==> src/rtl/rf_readport_arb.sv <==
// Register-read port arbiter: packs up to four issue lanes into READ_PORTS RF read
// ports in rotating order, holding lanes that do not fit and stalling the issue queue.
module rf_readport_arb #(
  parameter int READ_PORTS = 6
) (
  input  logic        clk,
  input  logic        reset,
  input  logic [3:0]  req_valid_i,
  input  logic [7:0]  req_nsrc_i,
  input  logic        flush_i,
  output logic [3:0]  go_o,
  output logic [11:0] port_base_o,
  output logic        stall_o
);

  localparam logic [4:0] RP_C = 5'(READ_PORTS);

  logic [3:0]  go_q, go_d;
  logic [11:0] base_q, base_d;
  logic [3:0]  pend_q, pend_d;
  logic [7:0]  held_q, held_d;
  logic [1:0]  ptr_q, ptr_d;

  logic        use_held_s;
  logic [3:0]  cand_s;
  logic [1:0]  cost_s [4];
  logic [2:0]  lane_base_s [4];
  logic [3:0]  grant_s;
  logic [3:0]  sum_s;
  logic        stop_s;
  logic [1:0]  lane_s;
  logic [1:0]  first_blk_s;
  logic [3:0]  pend_nxt_s;
  logic [7:0]  held_nxt_s;
  logic [11:0] base_pack_s;
  logic [1:0]  ptr_nxt_s;

  // Candidate selection, rotating allocation and next-state computation
  always_comb begin
    use_held_s  = (pend_q != 4'b0000);
    cand_s      = use_held_s ? pend_q : req_valid_i;
    grant_s     = 4'b0000;
    sum_s       = 4'd0;
    stop_s      = 1'b0;
    lane_s      = 2'd0;
    first_blk_s = ptr_q;
    held_nxt_s  = 8'h00;
    base_pack_s = 12'h000;
    for (int k = 0; k < 4; k++) begin
      lane_base_s[k] = 3'd0;
      if (use_held_s) begin
        cost_s[k] = held_q[2*k +: 2];
      end else if (req_nsrc_i[2*k +: 2] == 2'd3) begin
        cost_s[k] = 2'd2;
      end else begin
        cost_s[k] = req_nsrc_i[2*k +: 2];
      end
    end

    // Once a lane fails to fit, every later lane in rotation order stays pending.
    for (int i = 0; i < 4; i++) begin
      lane_s = ptr_q + 2'(i);
      if (cand_s[lane_s] && !stop_s) begin
        if (({1'b0, sum_s} + {3'b000, cost_s[lane_s]}) <= RP_C) begin
          grant_s[lane_s]     = 1'b1;
          lane_base_s[lane_s] = (sum_s > 4'd7) ? 3'd7 : sum_s[2:0];
          sum_s               = sum_s + {2'b00, cost_s[lane_s]};
        end else begin
          stop_s      = 1'b1;
          first_blk_s = lane_s;
        end
      end else begin
        sum_s = sum_s;
      end
    end

    pend_nxt_s = cand_s & ~grant_s;
    for (int k = 0; k < 4; k++) begin
      held_nxt_s[2*k +: 2]  = pend_nxt_s[k] ? cost_s[k] : 2'd0;
      base_pack_s[3*k +: 3] = lane_base_s[k];
    end

    if (pend_nxt_s != 4'b0000) begin
      ptr_nxt_s = first_blk_s;
    end else if (cand_s != 4'b0000) begin
      ptr_nxt_s = ptr_q + 2'd1;
    end else begin
      ptr_nxt_s = ptr_q;
    end

    if (flush_i) begin
      go_d   = 4'b0000;
      base_d = 12'h000;
      pend_d = 4'b0000;
      held_d = 8'h00;
      ptr_d  = ptr_q;
    end else begin
      go_d   = grant_s;
      base_d = base_pack_s;
      pend_d = pend_nxt_s;
      held_d = held_nxt_s;
      ptr_d  = ptr_nxt_s;
    end
  end

  // State and output registers
  always_ff @(posedge clk or negedge reset) begin
    if (!reset) begin
      go_q   <= 4'b0000;
      base_q <= 12'h000;
      pend_q <= 4'b0000;
      held_q <= 8'h00;
      ptr_q  <= 2'd0;
    end else begin
      go_q   <= go_d;
      base_q <= base_d;
      pend_q <= pend_d;
      held_q <= held_d;
      ptr_q  <= ptr_d;
    end
  end

  assign go_o        = go_q;
  assign port_base_o = base_q;
  assign stall_o     = |pend_q;

endmodule

==> config.mk <==
export PLATFORM = ihp-sg13g2
export DESIGN_NAME = rf_readport_arb
export DESIGN_NICKNAME = d
export VERILOG_FILES = /design/src/rtl/rf_readport_arb.sv
export SDC_FILE = /design/constraint.sdc
export NUM_CORES = 1
export LEC_CHECK = 0
export BUFFER_PORTS_ARGS = -buffer_cell sg13g2_buf_2
export CORE_UTILIZATION = 60
export CTS_CLUSTER_SIZE = 5
export DETAILED_ROUTE_END_ITERATION = 10
export PLACE_DENSITY = 0.82
export SETUP_SLACK_MARGIN = 0.05
export SLEW_MARGIN = 20
export SYNTH_ARGS = -nofsm -noshare
export SYNTH_HDL_FRONTEND = slang
export SYNTH_SLANG_ARGS = --single-unit
==> constraint.sdc <==
create_clock -name clk -period 3 [get_ports clk]
set_input_delay 0.3 -clock clk [delete_from_list [all_inputs] [get_ports clk]]
set_output_delay 0.3 -clock clk [all_outputs]
set_load 0.02 [all_outputs]
# After elaboration in Yosys (flattened, before gate mapping)
# Index checks and enable logic that the tools add are counted.
dict set report word_totals {
  in_bits 15
  reg_bits 30
  output_inout_bits 17
}
dict set report op_classes {
  n_bitwise 11
  mux 90
  n_lt_le_gt_ge 22
  n_addsub 8
  n_eq_ne 4
  reduce_logical 19
}
# op n
set ops {}
lappend ops {{12-bit two-way mux} 7}
lappend ops {{4-bit two-way mux} 16}
lappend ops {{2-bit two-way mux} 29}
lappend ops {{12-bit bitwise mux} 2}
lappend ops {{3-bit demux with 2-bit select} 3}
lappend ops {{3-bit two-way mux} 6}
lappend ops {{2-bit binary-select mux with 2-bit select} 4}
lappend ops {{4-bit by 2-bit adder with 5-bit output} 3}
lappend ops {{5-bit by 3-bit less-or-equal comparator with 1-bit output, second input constant} 3}
lappend ops {{1-bit two-way mux} 14}
lappend ops {{12-bit bitwise AND} 1}
lappend ops {{3-bit >= comparator, second input constant} 4}
lappend ops {{4-bit by 3-bit > comparator with 1-bit output, second input constant} 3}
lappend ops {{2-bit by 3-bit < comparator with 1-bit output, second input constant} 4}
lappend ops {{2-bit inverter with 3-bit output} 4}
lappend ops {{4-bit bitwise OR} 3}
lappend ops {{4-bit nonzero test} 3}
lappend ops {{1-bit logical AND} 10}
lappend ops {{3-bit by 1-bit < comparator with 1-bit output, second input constant} 3}
lappend ops {{4-bit by 2-bit adder with 4-bit output} 2}
lappend ops {{1-bit binary-select mux with 2-bit select} 4}
lappend ops {{1-bit demux with 2-bit select} 4}
lappend ops {{2-bit equality test, second input constant} 4}
lappend ops {{2-bit by 1-bit >= comparator with 1-bit output, second input constant} 4}
lappend ops {{other kinds (11)} 14}

# Longest topological paths before layout
# Gate-level depths: netlist of run 1.
dict set report depth {
  word_depth 26
  ltp_mapped 15
  depth_no_buf 12
}

# Worst setup path before layout of run 1
# Ideal clock, no wire load.
dict set report synth_path {
  kind {register -> register}
  from {register pend_q[0]}
  to {register held_q[0]}
  stages_incl_launch_ff 15
  setup_ns 0.138
  t_arrival_ns 2.170
  setup_slack_ns 0.691
  path_buffers 2
  t_required_ns 2.862
  period_less_slack_ns 2.309
  path_cell_list {dfrbpq_1 > nor4_2 > buf_8 > buf_2 > mux4_1 > mux2_1 > and2_1 > mux2_2 > xnor2_1 > a221oi_1 > nor2_2 > o21ai_1 > a21oi_2 > or4_1 > a221oi_1}
}
dict set report synth_via {
  elab_chain_len 24
}
# item line_no
set synth_lines {}
lappend synth_lines {{start, declared} 20} ;# logic [3:0] pend_q, pend_d;
lappend synth_lines {{start signal, assigned} 117} ;# pend_q <= pend_d;
lappend synth_lines {{4-bit nonzero test} 40} ;# use_held_s = (pend_q != 4'b0000);
lappend synth_lines {{2-bit two-way mux} 51} ;# if (use_held_s) begin
lappend synth_lines {{2-bit binary-select mux with 2-bit select} {64, 67}}
lappend synth_lines {{2-bit two-way mux (implied by the code) (2 in a row)} {64, 67}}
lappend synth_lines {{2-bit by 3-bit less-or-equal comparator with 1-bit output} 64} ;# if (({1'b0, sum_s} + {3'b000, cost_s[lane_s]}) <= RP_C) begin
lappend synth_lines {{2-bit two-way mux} 64}
lappend synth_lines {{4-bit two-way mux} 63} ;# if (cand_s[lane_s] && !stop_s) begin
lappend synth_lines {{4-bit by 2-bit adder with 5-bit output} 64}
lappend synth_lines {{[... 8 more ...]} n/a}
lappend synth_lines {{5-bit by 3-bit less-or-equal comparator with 1-bit output} 64}
lappend synth_lines {{4-bit two-way mux} 64}
lappend synth_lines {{4-bit two-way mux} 63}
lappend synth_lines {{4-bit inverter} 77} ;# pend_nxt_s = cand_s & ~grant_s;
lappend synth_lines {{4-bit bitwise AND} 77}
lappend synth_lines {{2-bit two-way mux *} 79} ;# held_nxt_s[2*k +: 2] = pend_nxt_s[k] ? cost_s[k] : 2'd0;
lappend synth_lines {{8-bit two-way mux *} 91} ;# if (flush_i) begin
lappend synth_lines {{net held_d[0]} 21} ;# logic [7:0] held_q, held_d;
lappend synth_lines {{end signal, assigned} 118} ;# held_q <= held_d;
lappend synth_lines {{end, declared} 21}
# The timed path passes the listed nets; every way through them passes the cells marked *. The select of a mux whose other input is x is not followed.
# A chain may end at the register's enable or synchronous reset.

# Worst setup path after layout of run 1
dict set report layout_path {
  from {register pend_q[2]}
  to {register held_q[3]}
}
# The elaborated chain is that of the path after synthesis.

==> flow_summary.yaml, run 1 <==
yosys:
  synth_area_leaders: "dfrbpq_1 32%, a21oi_1 7.2%, mux4_1 6.7%"
  synth_cell_type_count: 31
  yosysSeqAreaShare: 0.324
  synth_nets: 333
  yosys_register_bits: 30
  synth_top_cell_by_area: "dfrbpq_1"
  synth_cells: 318
  avgSynthCellArea_um2: 14.2
  ys_warn_count: 1
  netlist.area_leader.share: 0.324
  netlist_area_um2: 4530
route:
  antenna_left: 0
  viasPerCell: 6.94
  avgRoutedWirePerCell_um: 26.6
  drc: 0
  first_iter_violations: 245
  dr_total_vias: 2652
  finalWirelength_mm: 10.2
  firstDrtPassIters: 5
timing:
  fmax_mhz: 357
  setup_tns_ns: 0
  rsz0062_at_grt: "no"
  fin_crit_ns: 2.80
  period_share: 0.933
  hold_viol: 0
  slew_viol_final: 0
  fin_skew_ns: 0.00326
  finalSetupViolations: 0
  slew_headroom: 0.859
  tightest_slew_ns: 0.354
  drv_fanout: 0
clocking:
  tritoncts: "done"
  numCtsBuffers: 9
  clkLatencyLatePin_ns: 0.23
  clk_pin_slew_worst_paths_ns: 0.04
  cts-root-buf: "buf_4"
  cts-htree-levels: 3
  clockBufferDepth: 2
  cts_sinks: 30
worst_setup_path:
  cp_common_cell: "a21oi_2"
  crit_type: "flip-flop to flip-flop"
  crit_fanout: 8
  slowest_stage: "dfrbpq_1"
  cp.required_ns: 3.11
  path_cells: "nor4_2 -> buf_2 -> mux2_1 -> mux2_1 -> a21oi_2 -> mux2_2 -> xnor2_1 -> a221oi_1 -> nor2_2 -> o21ai_1 -> a21oi_2 -> a21oi_2 -> and3_1"
  crit_buf_inv: 1
  crit_path_start_kind: "flip-flop"
  crit_arrival_ns: 2.90
  end_kind: "flip-flop"
  crit_path_max_incr_delay_ns: 0.24
  path_delay_family: "compound AO/OA/AOI/OAI gates"
  r2r_slack_ns: 0.20
global_route:
  grt_pass1_vias: 2488
  grt_usage: 0.0973
  antenna_found_initial: 0
  grt_pass1_wl_mm: 15.8
  grt_max_degree: 9
  overflow: 0
power_and_ir_drop:
  p_sw_uw: 1150
  p_total_uw: 2660
  p_clk_frac: 0.078
  p_seq_frac: 0.268
  vdd.ir_drop.worst_uv: 11400
  p_per_area_nw_per_um2: 523
  leakagePower_uw: 0.154
  switching_share: 0.434
  p_comb_frac: 0.654
  power.internal_uw: 1500
placement:
  dp_cells: 362
  dpl.hpwl_mm: 8.05
  place_congestion: 0.553
  io_buffers: 31
floorplan:
  die-width_um: 122
  die_height_um: 122
  core.rowCount: 22
  coreArea_um2: 7190
  die-area_um2: 14900
  pin_count: 32
  initial_core_util: 0.631
  nWellTaps: 0
final_layout:
  num_antenna_cells: 0
  drive_gt1_frac: 0.136
  finalNonFillerCells: 382
  syn2layout_area_growth_pct: 12.1
  fin_nets: 397
job:
  drv_cap: 0
status:
  outcome: "completed"
hold_path:
  hold_class: "input pin to async pin"
[state kept, by name, indices dropped and copies added (netlist names)]
| name | flops |
|---|---|
| go_o | 4 |
| held_q | 8 |
| pend_q | 4 |
| port_base_o | 12 |
| ptr_q | 2 |
[layout by cell type (no fill, tap or decap), types with 13 or more instances in the layout]
| cell | n |
|---|---|
| a21oi_1 | 36 |
| a22oi_1 | 13 |
| and2_1 | 15 |
| buf_1 | 36 |
| buf_2 | 35 |
| dfrbpq_1 | 30 |
| inv_1 | 19 |
| mux2_1 | 16 |
| nand2_1 | 18 |
| nor2_1 | 28 |
| nor2b_1 | 16 |
| nor3_1 | 13 |
| o21ai_1 | 15 |
[per-stage QoR]
step	hold WS, ns	utilization	area [um2]	setup WS [ns]
2_1_floorplan	0.295	-	4530	0.691
3_3_place_gp	0.325	0.677	4870	0.310
3_5_place_dp	0.345	0.677	4870	0.149
4_1_cts	0.266	0.697	5010	0.102
5_1_grt	0.265	0.707	5080	0.0330
6_report	0.268	0.707	5080	0.202
[power groups by stage]
| stage | clock [uW] | sequential [uW] | combinational [uW] |
|---|---|---|---|
| 6_report | 207 | 713 | 1740 |
| 5_1_grt | 225 | 720 | 1870 |
| 4_1_cts | 210 | 713 | 1660 |
| 3_5_place_dp | 0 | 719 | 1650 |
| 3_3_place_gp | 0 | 714 | 1620 |
| 2_1_floorplan | 0 | 743 | 1270 |
[path summary, 6_finish.rpt]
kind | end | cells past startpoint | from
max in group asynchronous | pend_q[2] | 3 | reset
worst min register to register | held_q[0] | 2 | held_q[0]
worst max-delay path | held_q[3] | 13 | pend_q[2]
worst max register to register | held_q[3] | 13 | pend_q[2]
worst min-delay path | port_base_o[5] | 1 | reset
min in group clk | go_o[1] | 3 | flush_i
[cell type report]
cell class | instances | area (um2)
Timing Repair Buffer | 71 | 579
Clock inverter | 2 | 10.9
Multi-Input combinational cell | 252 | 2790
Inverter | 18 | 99.8
Sequential cell | 30 | 1470
Clock buffer | 9 | 131
Fill cell | 365 | 2110
[repair_timing]
| item | CTS | global route |
|---|---|---|
| hold buffers | 0 | 0 |
| setup buffers | 0 | 9 |
| gates resized for setup | 0 | 2 |
| endpoints found under the hold margin | 0 | 0 |
| endpoints found under the setup margin | 0 | 28 |
[logic make-up (layout without fill, tap and decap cells)]
| family | Yosys count | after routing | synth area share |
|---|---|---|---|
| simple gates | 140 | 140 | 0.277 |
| compound gates | 85 | 85 | 0.196 |
| buf+inv | 36 | 100 | 0.0605 |
| flops | 30 | 30 | 0.324 |
| mux | 25 | 25 | 0.136 |
| xor+xnor | 2 | 2 | 0.00641 |
[cell usage after synthesis]
| cell | instances |
|---|---|
| or4_1 | 2 |
| and4_1 | 1 |
| mux2_1 | 16 |
| nor2_1 | 28 |
| buf_2 | 6 |
| nor4_1 | 3 |
| nand2_1 | 18 |
| nor4_2 | 1 |
| nor2_2 | 1 |
| o21ai_1 | 15 |
| or2_1 | 9 |
| a21o_1 | 11 |
| dfrbpq_1 | 30 |
| and3_1 | 5 |
| and2_1 | 15 |
| nor3_1 | 13 |
| a21oi_2 | 3 |
| mux2_2 | 1 |
| a22oi_1 | 13 |
| nand3_1 | 11 |
| nor2b_1 | 16 |
| nand4_1 | 7 |
| buf_1 | 10 |
| inv_1 | 17 |
| nand2b_1 | 10 |
| inv_2 | 1 |
| xnor2_1 | 2 |
| mux4_1 | 8 |
| buf_8 | 2 |
| a221oi_1 | 7 |
| a21oi_1 | 36 |
[layer usage]
metal | vias up | track usage | wire length, um
Metal3 | 171 | 0.146 | 4270
Metal1 | 1299 | - | -
Metal2 | 1163 | 0.250 | 5060
Metal5 | - | 0 | 63
Metal4 | 19 | 0.00547 | 757
No activity file was read; power rests on OpenSTA's default activity.
==> run 2: changes to the inputs <==
- CELL_PAD_IN_SITES_DETAIL_PLACEMENT: default -> 2
- CELL_PAD_IN_SITES_GLOBAL_PLACEMENT: default -> 2
- CORE_ASPECT_RATIO: default -> 2
- CORE_UTILIZATION: 60 -> 38
- PLACE_DENSITY: 0.82 -> default
- PLACE_DENSITY_LB_ADDON: default -> 0.1
==> run 2 against run 1 <==
  * Clock skew rose by 0.0015 ns
  * Die area rose by 43%
  * Sequential power rose by 0.7%
  * First-iteration DRC count rose by 6.5%
  * Maximum frequency rose by 0.81%
  * Global-route usage fell by 0.35 points
  * Design area rose by 4.9%
  * Utilization fell by 25 points
  * Via count rose by 6.0%
  * Routed wire length rose by 37%
  * Largest power group unchanged
  * Register-to-register slack improved by 0.02 ns
==> flow_summary.yaml, run 2 (synthesis results as in run 1) <==
status:
  outcome: "completed"
hold_path:
  hold_class: "flip-flop to flip-flop"
  min_path_cells: 2
  min_from: "held_q[0]"
  min_to: "held_q[0]"
clocking:
  clk_pin_slew_worst_paths_ns: 0.03
  cts-htree-levels: 3
  cts_hold_buffers: 0
  cts_sinks: 30
  tritoncts: "done"
  numCtsBuffers: 9
  clockBufferDepth: 2
  clkLatencyLatePin_ns: 0.17
  cts-root-buf: "buf_8"
floorplan:
  nWellTaps: 0
  die-area_um2: 21300
  die-width_um: 112
  core.rowCount: 40
  pin_count: 32
  die_height_um: 189
  coreArea_um2: 11600
  initial_core_util: 0.390
worst_setup_path:
  r2r-start: "pend_q[1]"
  crit_fanout: 8
  cp.required_ns: 3.03
  r2r_cells: 15
  crit_arrival_ns: 2.80
  crit_type: "flip-flop to flip-flop"
  worst_r2r_endpoint: "port_base_o[3]"
  end_kind: "flip-flop"
  crit_path_start_kind: "flip-flop"
  r2r_slack_ns: 0.22
placement:
  place_congestion: 0.505
  io_buffers: 31
  dpl.hpwl_mm: 11.3
  dp_slack_ns: -0.00268
  dp_cells: 376
global_route:
  grt_pass1_wl_mm: 20.9
  antenna_found_initial: 0
  grt_usage: 0.0938
  grt_max_degree: 9
  grt_pass1_vias: 2808
  overflow: 0
timing:
  tightest_slew_ns: 0.391
  period_share: 0.925
  slew_viol_final: 0
  hold_viol: 0
  finalSetupViolations: 0
  slew_headroom: 0.844
  fmax_mhz: 360
  hold_slack_ns: 0.327
  fin_crit_ns: 2.78
  rsz0062_at_grt: "no"
  setup_tns_ns: 0
  setup_ws_ns: 0.224
  drv_fanout: 0
  fin_skew_ns: 0.00480
route:
  drc: 0
  antenna_left: 0
  wl_metal4_mm: 1.46
  drt-metal2-wl_mm: 7.77
  viasPerCell: 6.97
  first_iter_violations: 261
  finalWirelength_mm: 13.9
  dr_total_vias: 2810
  wl_metal3_mm: 4.63
  avgRoutedWirePerCell_um: 34.4
  firstDrtPassIters: 4
final_layout:
  fin_nets: 418
  finalNonFillerCells: 403
  final_common_cell: "buf_1"
  num_antenna_cells: 0
  drive_gt1_frac: 0.144
  syn2layout_area_growth_pct: 17.6
  largest_reg_flops: 12
  layout_common_cells: "54 x buf_1, 37 x buf_2, 36 x a21oi_1"
power_and_ir_drop:
  p_total_uw: 3030
  leakagePower_uw: 0.397
  p_per_area_nw_per_um2: 569
  vdd.ir_drop.worst_uv: 4900
job:
  drv_cap: 0
-- run 2: cell type report --
type                            count  area (um2)
Fill cell                         837        6280
Multi-Input combinational cell    252        2790
Sequential cell                    30        1470
Timing Repair Buffer               92         742
Clock buffer                        9         212
Inverter                           18         102
Clock inverter                      2        10.9
-- run 2: layer usage --
layer	global-route usage	up-vias	share of wire
Metal1	-	1344	-
Metal2	0.275	1330	0.56
Metal3	0.109	132	0.33
Metal4	0.0105	4	0.11
Metal5	0	-	0.0019
-- run 2: worst max path at each step --
stage,from,endpoint,slack [ns],cells after the start
finish,pend_q[1],port_base_o[3],0.22,15
global route,pend_q[1],port_base_o[9],0.02,15
CTS,pend_q[1],port_base_o[3],0.07,14
detailed placement,pend_q[1],held_q[5],-0.003,13
global placement,pend_q[1],held_q[5],0.07,13
floorplan,pend_q[0],held_q[0],0.69,14
-- run 2: through the flow --
stage / area [um2] / util
2_1_floorplan: 4530 / -
3_3_place_gp: 4970 / 0.428
3_5_place_dp: 4970 / 0.428
4_1_cts: 5200 / 0.448
5_1_grt: 5330 / 0.459
6_report: 5330 / 0.459
-- run 2: critical path, cell delays in order (launching register included) --
cell      delay [ns]
dfrbpq_1        0.23
nor4_2          0.15
buf_2           0.13
buf_2           0.15
mux2_1          0.23
a22oi_1         0.14
nand4_1         0.31
a21o_1          0.21
nand4_1         0.07
mux2_1          0.14
a21o_1          0.12
o21ai_1         0.09
a21oi_2         0.18
buf_1           0.19
nand3_1         0.13
a221oi_1        0.15
-- run 2: timing repair --
| action | 4_1_cts | 5_1_grt |
|---|---|---|
| gates resized for setup | 0 | 7 |
| hold endpoints to repair | 0 | 0 |
| pin swaps | 2 | 4 |
| setup buffers | 1 | 15 |
| cloned | 0 | 0 |
| setup endpoints to repair | 6 | 28 |
-- run 2: report_power, final --
| group | switching [uW] | internal [uW] | total [uW] |
|---|---|---|---|
| registers | 40.3 | 678 | 718 |
| clock network | 127 | 221 | 349 |
| logic | 1170 | 789 | 1960 |
==> run 3: changes to the inputs <==
- PLACE_DENSITY_LB_ADDON: 0.1 -> 0.08
==> run 3 against run 2 <==
  * Maximum frequency rose by 2.5%
  * Critical path type unchanged
  * Clock skew barely moved
  * Die area did not move
  * Critical endpoint is now pend_q[2]
  * Register-to-register slack improved by 0.07 ns
  * Utilization fell by 0.69 points
  * Sequential power rose by 1%
  * Non-clock buffer count fell by 9
  * Routed wire length fell by 2.3%
  * Cell count fell by 2.2%
  * Flip-flop and latch count did not move
==> flow_summary.yaml, run 3 (synthesis results as in run 1) <==
worst_setup_path:
  end_kind: "flip-flop"
  cp.required_ns: 3.04
  crit_type: "flip-flop to flip-flop"
  crit_path_start_kind: "flip-flop"
  cp-startpoint: "pend_q[3]"
  crit_arrival_ns: 2.75
  r2r-start: "pend_q[3]"
  crit_fanout: 8
route:
  viasPerCell: 6.92
  firstDrtPassIters: 4
  avgRoutedWirePerCell_um: 34.4
  finalWirelength_mm: 13.6
  drc: 0
  antenna_left: 0
  dr_total_vias: 2725
  first_iter_violations: 221
placement:
  dpl.hpwl_mm: 11.1
  dp_slack_ns: 0.0936
  placed_area_um2: 4960
  io_buffers: 31
  place_congestion: 0.492
global_route:
  grt_pass1_wl_mm: 20.6
  overflow: 0
  use_metal2: 0.270
  antenna_found_initial: 0
  metal3_usage: 0.104
  grt_usage: 0.0917
  metal4_usage: 0.0127
  grt_max_degree: 9
  top_usage_layer: "Metal2"
  grt_pass1_vias: 2807
final_layout:
  syn2layout_area_growth_pct: 15.9
  fin_nets: 409
  drive_gt1_frac: 0.135
  largest_reg_flops: 12
  layout_common_cells: "47 x buf_1, 36 x a21oi_1, 36 x buf_2"
  final_common_cell: "buf_1"
  final_area_um2: 5250
  num_antenna_cells: 0
clocking:
  tritoncts: "done"
  cts-root-buf: "buf_8"
  clk_pin_slew_worst_paths_ns: 0.03
  cts_hold_buffers: 0
  cts-htree-levels: 3
  numCtsBuffers: 9
  cts_sinks: 30
  clockBufferDepth: 2
  clkLatencyLatePin_ns: 0.17
timing:
  drv_fanout: 0
  hold_slack_ns: 0.312
  hold_viol: 0
  fin_crit_ns: 2.71
  tightest_slew_ns: 0.325
  fmax_mhz: 369
  rsz0062_at_grt: "no"
  slew_viol_final: 0
  period_share: 0.902
  setup_ws_ns: 0.293
  slew_headroom: 0.870
  fin_skew_ns: 0.00481
  setup_tns_ns: 0
  finalSetupViolations: 0
floorplan:
  nWellTaps: 0
  initial_core_util: 0.390
  coreArea_um2: 11600
  core.rowCount: 40
  die-area_um2: 21300
  die-width_um: 112
  die_height_um: 189
  pin_count: 32
hold_path:
  min_from: "flush_i"
  hold_class: "input pin to flip-flop"
power_and_ir_drop:
  p_per_area_nw_per_um2: 564
  leakagePower_uw: 0.403
  vdd.ir_drop.worst_uv: 5280
  p_total_uw: 2960
status:
  outcome: "completed"
job:
  drv_cap: 0
-- run 3: cell count changes in the layout (fill, tap and decap cells not counted), sizes merged --
cell,change
buf,-9
-- run 3: power by group --
part	switching, uW	internal, uW	total [uW]
logic	1140	756	1890
clock network	122	221	344
registers	48.2	678	726
total	1310	1660	2960
-- run 3: metrics by stage --
| stage | cells | utilization |
|---|---|---|
| after global routing | 394 | 0.452 |
| final | 394 | 0.452 |
| after CTS | 386 | 0.446 |
| after floorplan | 318 | - |
| after detailed placement | 375 | 0.427 |
| after global placement | 375 | 0.427 |
-- run 3: repair_timing --
| action | CTS | global route |
|---|---|---|
| endpoints found under the setup margin | 0 | 28 |
| gates resized for setup | 0 | 4 |
| setup buffers | 0 | 8 |
-- run 3: area by class of cell --
| class | instances | area (um2) |
|---|---|---|
| fillers | 833 | 6360 |
| inverters | 18 | 99.8 |
| clock buffers | 9 | 212 |
| repair buffers | 83 | 668 |
| flip-flops and latches | 30 | 1470 |
| clock inverters | 2 | 10.9 |
| multi-input cells | 252 | 2790 |
-- run 3: critical path: stages, from the launching register on --
cell	delay (ns)
dfrbpq_1	0.25
nor2_1	0.23
a21o_1	0.24
mux4_1	0.31
nand4_1	0.23
buf_1	0.14
a21o_1	0.14
a21oi_1	0.10
mux2_1	0.19
o21ai_1	0.16
a21oi_2	0.16
o21ai_1	0.26
buf_1	0.16
-- run 3: final timing paths --
check                                 endpoint  slack (ns)  depth (start not counted)
worst min-delay path            port_base_o[1]        0.31                          2
worst max register to register       pend_q[2]        0.29                         12
worst max-delay path                 pend_q[2]        0.29                         12
worst min register to register       held_q[0]        0.34                          2
min in group asynchronous            pend_q[2]        0.34                          1
max in group asynchronous       port_base_o[0]        2.16                          3
-- run 3: per-layer routing --
layer   routed length, um  share of wire
Metal2               8260           0.61
Metal3               4340           0.32
Metal4                962          0.071
Metal5                  0              0
